--- config.mk ---
export PLATFORM = asap7
export DESIGN_NAME = sva_thread_sched_flat
export DESIGN_NICKNAME = d
export VERILOG_FILES = /design/src/rtl/sva_sched_pkg.sv /design/src/rtl/sva_thread_sched_if.sv /design/src/rtl/sva_slot_table.sv /design/src/rtl/sva_thread_sched.sv /design/src/flat_wrapper.sv
export SDC_FILE = /design/constraint.sdc
export NUM_CORES = 1
export LEC_CHECK = 0
export ABC_AREA = 1
export BUFFER_PORTS_ARGS = -buffer_cell BUFx2_ASAP7_75t_R
export CAP_MARGIN = 20
export CORE_MARGIN = 1
export CORE_UTILIZATION = 35
export CORNER = WC
export CTS_CLUSTER_DIAMETER = 10
export DETAILED_ROUTE_END_ITERATION = 8
export PLACE_DENSITY_LB_ADDON = 0.2
export REMOVE_ABC_BUFFERS = 1
export SLEW_MARGIN = 30
export SYNTH_ARGS = -nofsm -noshare
export SYNTH_HDL_FRONTEND = slang
export SYNTH_SLANG_ARGS = --single-unit
--- constraint.sdc ---
# times in ps, capacitances in fF
create_clock -name sys_clk -period 525 [get_ports sys_clk]
set_clock_uncertainty 15 [all_clocks]
set_input_delay 105 -clock sys_clk [delete_from_list [all_inputs] [get_ports sys_clk]]
set_output_delay 105 -clock sys_clk [all_outputs]
set_load 5 [all_outputs]
--- src/rtl/sva_sched_pkg.sv ---
// rtl/sva_sched_pkg.sv - shared types and widths for the SVA thread scheduler
package sva_sched_pkg;

  localparam int STATE_W      = 8;
  localparam int TIMER_WIDTH  = 16;
  localparam int SLOT_NUM_DEF = 8;

  // Every new thread enters the assertion FSM here.
  localparam logic [STATE_W-1:0] START_STATE = '0;

  typedef enum logic [2:0] {
    IDLE        = 3'd0,
    ISSUE       = 3'd1,
    WAIT        = 3'd2,
    SPAWN_ISSUE = 3'd3,
    SPAWN_WAIT  = 3'd4,
    COMMIT      = 3'd5
  } sched_state_t;

  typedef struct packed {
    logic signed [STATE_W-1:0]     state;
    logic        [TIMER_WIDTH-1:0] start_period;
  } slot_t;

endpackage

--- src/rtl/sva_thread_sched_if.sv ---
// rtl/sva_thread_sched_if.sv - scheduler <-> next-state evaluator request/response bundle
interface sva_thread_sched_if;
  import sva_sched_pkg::*;

  logic                   req_valid;
  logic                   req_ready;
  logic [STATE_W-1:0]     req_state;
  logic [TIMER_WIDTH-1:0] req_period;
  logic                   rsp_valid;
  logic                   rsp_active;
  logic [STATE_W-1:0]     rsp_state;
  logic                   rsp_succ;
  logic                   rsp_fail;

  // Scheduler side issues requests and consumes responses.
  modport master (
    output req_valid, req_state, req_period,
    input  req_ready, rsp_valid, rsp_active, rsp_state, rsp_succ, rsp_fail
  );

  // Evaluator side.
  modport slave (
    input  req_valid, req_state, req_period,
    output req_ready, rsp_valid, rsp_active, rsp_state, rsp_succ, rsp_fail
  );

endinterface

--- src/rtl/sva_slot_table.sv ---
// rtl/sva_slot_table.sv - thread slot register file, async read / sync write
module sva_slot_table
  import sva_sched_pkg::*;
#(
  parameter int SLOT_NUM = SLOT_NUM_DEF,
  parameter int AW       = $clog2(SLOT_NUM)
) (
  input  logic          clk,
  input  logic [AW-1:0] rd_idx,
  output slot_t         rd_data,
  input  logic          we,
  input  logic [AW-1:0] wr_idx,
  input  slot_t         wr_data
);

  // Contents are only meaningful below live_cnt, so no reset is needed.
  slot_t mem_q [SLOT_NUM];

  // Single write port used by in-place compaction and spawn append.
  always_ff @(posedge clk) begin
    if (we) begin
      mem_q[wr_idx] <= wr_data;
    end
  end

  assign rd_data = mem_q[rd_idx];

endmodule

--- src/rtl/sva_thread_sched.sv ---
// rtl/sva_thread_sched.sv - sweeps live SVA threads through the evaluator and spawns one per tick
module sva_thread_sched
  import sva_sched_pkg::*;
#(
  parameter int SLOT_NUM = SLOT_NUM_DEF
) (
  input  logic                           sys_clk,
  input  logic                           sys_rst_n,
  input  logic                           enable,
  input  logic                           tick,
  input  logic [TIMER_WIDTH-1:0]         period,
  sva_thread_sched_if.master             eval,
  output logic                           busy,
  output logic [$clog2(SLOT_NUM+1)-1:0]  live_cnt,
  output logic                           succ_pulse,
  output logic                           fail_pulse,
  output logic [TIMER_WIDTH-1:0]         event_period,
  output logic                           overflow,
  output logic                           overrun
);

  localparam int CNT_W = $clog2(SLOT_NUM+1);
  localparam int AW    = $clog2(SLOT_NUM);

  sched_state_t           state_q, state_d;
  logic [CNT_W-1:0]       rd_idx_q, rd_idx_d;
  logic [CNT_W-1:0]       wr_idx_q, wr_idx_d;
  logic [CNT_W-1:0]       live_cnt_q, live_cnt_d;
  logic [TIMER_WIDTH-1:0] spawn_period_q, spawn_period_d;
  logic [TIMER_WIDTH-1:0] event_period_q, event_period_d;
  logic                   busy_q, busy_d;
  logic                   succ_q, succ_d;
  logic                   fail_q, fail_d;
  logic                   overflow_q, overflow_d;
  logic                   overrun_q, overrun_d;

  logic                   tick_acc;
  logic                   spawn_ph;
  logic                   rsp_take;
  logic                   we;
  slot_t                  rd_slot;
  slot_t                  wr_slot;
  logic [STATE_W-1:0]     cur_state;
  logic [TIMER_WIDTH-1:0] cur_period;

  sva_slot_table #(.SLOT_NUM(SLOT_NUM), .AW(AW)) u_table (
    .clk     (sys_clk),
    .rd_idx  (rd_idx_q[AW-1:0]),
    .rd_data (rd_slot),
    .we      (we),
    .wr_idx  (wr_idx_q[AW-1:0]),
    .wr_data (wr_slot)
  );

  assign tick_acc   = tick && enable;
  assign spawn_ph   = (state_q == SPAWN_ISSUE) || (state_q == SPAWN_WAIT);
  assign rsp_take   = eval.rsp_valid && ((state_q == WAIT) || (state_q == SPAWN_WAIT));
  // The thread under evaluation stays selected from issue through its response.
  assign cur_state  = spawn_ph ? START_STATE : rd_slot.state;
  assign cur_period = spawn_ph ? spawn_period_q : rd_slot.start_period;
  assign wr_slot    = {eval.rsp_state, cur_period};

  assign eval.req_valid  = (state_q == ISSUE) || (state_q == SPAWN_ISSUE);
  assign eval.req_state  = cur_state;
  assign eval.req_period = cur_period;

  // Sweep sequencing, compaction writes, event pulses and sticky health flags.
  always_comb begin
    state_d        = state_q;
    rd_idx_d       = rd_idx_q;
    wr_idx_d       = wr_idx_q;
    live_cnt_d     = live_cnt_q;
    spawn_period_d = spawn_period_q;
    event_period_d = event_period_q;
    busy_d         = busy_q;
    succ_d         = 1'b0;
    fail_d         = 1'b0;
    overflow_d     = overflow_q;
    overrun_d      = overrun_q;
    we             = 1'b0;

    if (rsp_take) begin
      succ_d = eval.rsp_succ;
      fail_d = eval.rsp_fail;
      if (eval.rsp_succ || eval.rsp_fail) begin
        event_period_d = cur_period;
      end
    end

    if (tick_acc && (state_q != IDLE)) begin
      overrun_d = 1'b1;
    end

    case (state_q)
      IDLE: begin
        if (tick_acc) begin
          spawn_period_d = period;
          rd_idx_d       = '0;
          wr_idx_d       = '0;
          busy_d         = 1'b1;
          state_d        = (live_cnt_q != '0) ? ISSUE : SPAWN_ISSUE;
        end
      end
      ISSUE: begin
        if (eval.req_ready) state_d = WAIT;
      end
      WAIT: begin
        if (eval.rsp_valid) begin
          if (eval.rsp_active) begin
            we       = 1'b1;
            wr_idx_d = wr_idx_q + 1'b1;
          end
          rd_idx_d = rd_idx_q + 1'b1;
          state_d  = ((rd_idx_q + 1'b1) < live_cnt_q) ? ISSUE : SPAWN_ISSUE;
        end
      end
      SPAWN_ISSUE: begin
        if (eval.req_ready) state_d = SPAWN_WAIT;
      end
      SPAWN_WAIT: begin
        if (eval.rsp_valid) begin
          if (eval.rsp_active) begin
            if (wr_idx_q < CNT_W'(SLOT_NUM)) begin
              we       = 1'b1;
              wr_idx_d = wr_idx_q + 1'b1;
            end else begin
              overflow_d = 1'b1;
            end
          end
          state_d = COMMIT;
        end
      end
      COMMIT: begin
        live_cnt_d = wr_idx_q;
        busy_d     = 1'b0;
        state_d    = IDLE;
      end
      default: state_d = IDLE;
    endcase
  end

  // State registers; reset drops every thread and abandons any sweep.
  always_ff @(posedge sys_clk or negedge sys_rst_n) begin
    if (!sys_rst_n) begin
      state_q        <= IDLE;
      rd_idx_q       <= '0;
      wr_idx_q       <= '0;
      live_cnt_q     <= '0;
      spawn_period_q <= '0;
      event_period_q <= '0;
      busy_q         <= 1'b0;
      succ_q         <= 1'b0;
      fail_q         <= 1'b0;
      overflow_q     <= 1'b0;
      overrun_q      <= 1'b0;
    end else begin
      state_q        <= state_d;
      rd_idx_q       <= rd_idx_d;
      wr_idx_q       <= wr_idx_d;
      live_cnt_q     <= live_cnt_d;
      spawn_period_q <= spawn_period_d;
      event_period_q <= event_period_d;
      busy_q         <= busy_d;
      succ_q         <= succ_d;
      fail_q         <= fail_d;
      overflow_q     <= overflow_d;
      overrun_q      <= overrun_d;
    end
  end

  assign busy         = busy_q;
  assign live_cnt     = live_cnt_q;
  assign succ_pulse   = succ_q;
  assign fail_pulse   = fail_q;
  assign event_period = event_period_q;
  assign overflow     = overflow_q;
  assign overrun      = overrun_q;

endmodule
--- src/flat_wrapper.sv ---
// flat-port wrapper written by rule: the top's interface ports become plain ports
module sva_thread_sched_flat import sva_sched_pkg::*;
#(
  parameter int SLOT_NUM = SLOT_NUM_DEF
)
  (sys_clk, sys_rst_n, enable, tick, period, busy, live_cnt, succ_pulse, fail_pulse, event_period, overflow, overrun, eval_req_valid, eval_req_state, eval_req_period, eval_req_ready, eval_rsp_valid, eval_rsp_active, eval_rsp_state, eval_rsp_succ, eval_rsp_fail);
  sva_thread_sched_if eval_i ();
  input  logic sys_clk;
  input  logic sys_rst_n;
  input  logic enable;
  input  logic tick;
  input  logic [TIMER_WIDTH-1:0] period;
  output logic busy;
  output logic [$clog2(SLOT_NUM+1)-1:0] live_cnt;
  output logic succ_pulse;
  output logic fail_pulse;
  output logic [TIMER_WIDTH-1:0] event_period;
  output logic overflow;
  output logic overrun;
  output wire logic [$bits(eval_i.req_valid)-1:0] eval_req_valid;
  output wire logic [$bits(eval_i.req_state)-1:0] eval_req_state;
  output wire logic [$bits(eval_i.req_period)-1:0] eval_req_period;
  input wire logic [$bits(eval_i.req_ready)-1:0] eval_req_ready;
  input wire logic [$bits(eval_i.rsp_valid)-1:0] eval_rsp_valid;
  input wire logic [$bits(eval_i.rsp_active)-1:0] eval_rsp_active;
  input wire logic [$bits(eval_i.rsp_state)-1:0] eval_rsp_state;
  input wire logic [$bits(eval_i.rsp_succ)-1:0] eval_rsp_succ;
  input wire logic [$bits(eval_i.rsp_fail)-1:0] eval_rsp_fail;
  assign eval_req_valid = eval_i.req_valid;
  assign eval_req_state = eval_i.req_state;
  assign eval_req_period = eval_i.req_period;
  assign eval_i.req_ready = eval_req_ready;
  assign eval_i.rsp_valid = eval_rsp_valid;
  assign eval_i.rsp_active = eval_rsp_active;
  assign eval_i.rsp_state = eval_rsp_state;
  assign eval_i.rsp_succ = eval_rsp_succ;
  assign eval_i.rsp_fail = eval_rsp_fail;
  sva_thread_sched #(.SLOT_NUM(SLOT_NUM)) u_core (.sys_clk(sys_clk), .sys_rst_n(sys_rst_n), .enable(enable), .tick(tick), .period(period), .eval(eval_i), .busy(busy), .live_cnt(live_cnt), .succ_pulse(succ_pulse), .fail_pulse(fail_pulse), .event_period(event_period), .overflow(overflow), .overrun(overrun));
endmodule
==> out/results.ini <==
[status]
outcome=finished with violations
violations=setup timing

[logic_synthesis]
synth_cells=1495
ys_async_sr_fraction_pct=21.31
synth_ff_type=DFFHQNx1
syn_area_um2=192.9
ys_seq_area_share_pct=39.24
synth.yosys.warnings=1
synth_area_per_cell_um2=0.1291
yosysUniqueCellTypes=35
synth_seq_cells=244

[floorplanning]
initial_utilization_pct=35.45
ios=83
num_rows=86
die_area_um2=649.1
core_um2=544.2
die_h_um=25.48
die_w_um=25.48

[timing]
worst_pin_slew_ps=189.4
max_freq_mhz=1559
period_share_pct=122.2
setup_ws_ps=-116.4
fin_crit_ps=641.4
max_slew_margin_pct=40.80
setup_violations=24
slew_violations=0
final_hold_viol_count=0
rsz0062_at_grt=true

[grt]
gr-total-overflow=0
grt_pass1_wl_um=6972
grt_max_degree=33
track_usage_pct=8.669
grt_pass1_vias=11810

[route]
wl_m3_um=2353
dr.pass1.iters=3
wl_um=4683
drt-m2-wl_um=1957
drtAntennaViolNets=0
m4_wirelength_um=284
vias=13310
wl_per_cell_um=2.540
vias_per_cell=7.218
post-route-drc-count=0
drtIter0Drc=204

[critical_path]
critPathKind=reg2out
crit_arrival_ps=521
required_ps=405
reg2reg_depth=10
r2r_setup_slack_ps=17
reg2reg_to=u_core.event_period[6]
cp_max_fo=7
end_kind=output pin
crit_end=eval_req_period[7]
startpoint_type=flip-flop
crit_start=u_core.state_q[2]
r2r-start=u_core.rd_idx_q[0]

[placed_design]
dp.final_hpwl_um=3105
place_ws_ps=-14.83
dp.cells=1786
port-buffer-count=82
gp_congestion=0.5337

[hold_path]
hp-class=in2reg

[cells_and_area]
stdcell_count=1844
final_common_cell=OAI21x1
layout_common_cells=OAI21x1, INVx1, DFFHQNx1
n_antenna_cell=0
drive_above_1_share_pct=21.17
multi_input_area_um2=95.66
seqCellArea_um2=75.70
area.growth.synth_to_final_pct=13.10
fin_util_pct=40.10
nFillCells=2762
fin_nets=1694

[power]
leakage_uw=2.716
p_per_area_nw_per_um2=11160
power.total_uw=2434
peakVddDrop_mv=3.129

[clock_network]
cts_root_buffer=BUFx8
htreeDepth=1
clockBufferDepth=3
clock_latency_ps=125
cts_tree=done
clkSlewWorstSetupHoldPaths_ps=24
cts.sinks=244
cts_made_buffers=17

[flow_run]
drv_cap=0

## power breakdown
part	internal, µW	total (µW)	switching [µW]	leakage, µW
Combinational	505	1400	890	1.95
Clock	200	364	164	0.142
Sequential	629	673	43.6	0.628
Total	1330	2430	1100	2.72
## synthesized netlist by cell type (6+ instances only)
cell,count,area share (%)
OAI21x1,336,20
INVx1,253,5.7
DFFHQNx1,192,29
AOI21x1,152,9.2
NAND2x1,115,5.2
AO21x1,69,3.1
DFFASRHQNx1,52,10
BUFx2,50,1.9
NOR2x1,45,2.0
AND2x2,43,1.9
BUFx3,35,1.6
OA21x2,33,1.7
AND3x1,29,1.3
INVx2,18,0.54
NAND3x1,13,1.1
BUFx6f,11,0.83
NAND3x2,9,1.4
AO221x1,8,0.60
BUFx4f,6,0.36
## sequential cells by signal (all words and copies together), names as in the netlist
name                   count
u_core.overflow            1
u_core.overrun             1
u_core.wr_idx_q            4
u_core.busy                1
u_core.spawn_period_q     16
u_core.event_period       16
u_core.state_q             3
u_core.succ_pulse          1
u_core.live_cnt            4
u_core.fail_pulse          1
u_core.u_table.mem_q     192
u_core.rd_idx_q            4
## repair_timing
action / 4_1_cts / 5_1_grt
endpoints found under the hold margin: 26 / 0
endpoints found under the setup margin: 24 / 108
pin swaps: 1 / 4
resized for setup: 76 / 21
setup buffers: 8 / 12
cloned: 4 / 1
hold buffers: 3 / 0
## critical path: stages (launching register included)
cell         delay (ps)
DFFASRHQNx1         116
INVx6                26
NOR2x2               22
NAND2x2              26
NAND2x2              33
BUFx6f               46
AND2x4               34
AOI21x1              34
INVx2                20
BUFx6f               32
## metal layers
layer | vias to the layer above | part of all wire (%) | GRT usage, %
M7 | - | 0 | 0
M6 | 0 | 0 | 0
M5 | 0 | 1.9 | 1.064
M4 | 77 | 6.1 | 1.326
M3 | 517 | 50 | 18.37
M2 | 7651 | 42 | 21.07
M1 | 5065 | - | -
## worst min-delay path by stage
stage                                      from  cells past startpoint                          end  slack, ps
floorplan           u_core.u_table.mem_q[3][16]                      1  u_core.u_table.mem_q[3][16]         58
global placement    u_core.u_table.mem_q[3][16]                      1  u_core.u_table.mem_q[3][16]         61
detailed placement  u_core.u_table.mem_q[3][17]                      1  u_core.u_table.mem_q[3][17]         61
CTS                           eval_rsp_state[7]                      3  u_core.u_table.mem_q[7][23]          2
global route                  eval_rsp_state[7]                      3  u_core.u_table.mem_q[7][23]          1
finish                        eval_rsp_state[7]                      3  u_core.u_table.mem_q[7][23]          5
## kinds of logic (layout without fill, tap and decap cells)
logic type | Yosys count | in the layout | share of synthesized area, %
and+or+nand+nor | 266 | 266 | 13.80
AOI/OAI and AO/OA | 603 | 603 | 35.40
buffers and inverters | 380 | 506 | 11.46
other | 1 | 52 | 0.02267
xor gates and xnor gates | 1 | 1 | 0.08313
DFF | 244 | 244 | 39.24
## layout make-up
| class | count | share of cell area (%) |
|---|---|---|
| tie | 52 | 1.042 |
| clock inverter | 4 | 0.3074 |
| multi-input combinational | 870 | 43.84 |
| tap | 172 | 2.299 |
| timing repair inverter | 1 | 0.05345 |
| timing repair buffer | 200 | 9.034 |
| clock buffer | 26 | 2.913 |
| sequential | 244 | 34.69 |
| inverter | 275 | 5.820 |
## stage by stage
stage / cell area (µm²) / TNS, ps / hold WS, ps
after floorplan: 185.5 / -105121 / 58.25
after global placement: 205.8 / -59.25 / 60.77
after detailed placement: 205.8 / -95.47 / 61.20
after CTS: 216.3 / -2535 / 2.366
after global routing: 218.2 / -2957 / 1.160
final: 218.2 / -2498 / 4.611
Power figures use the tool's default switching activity.
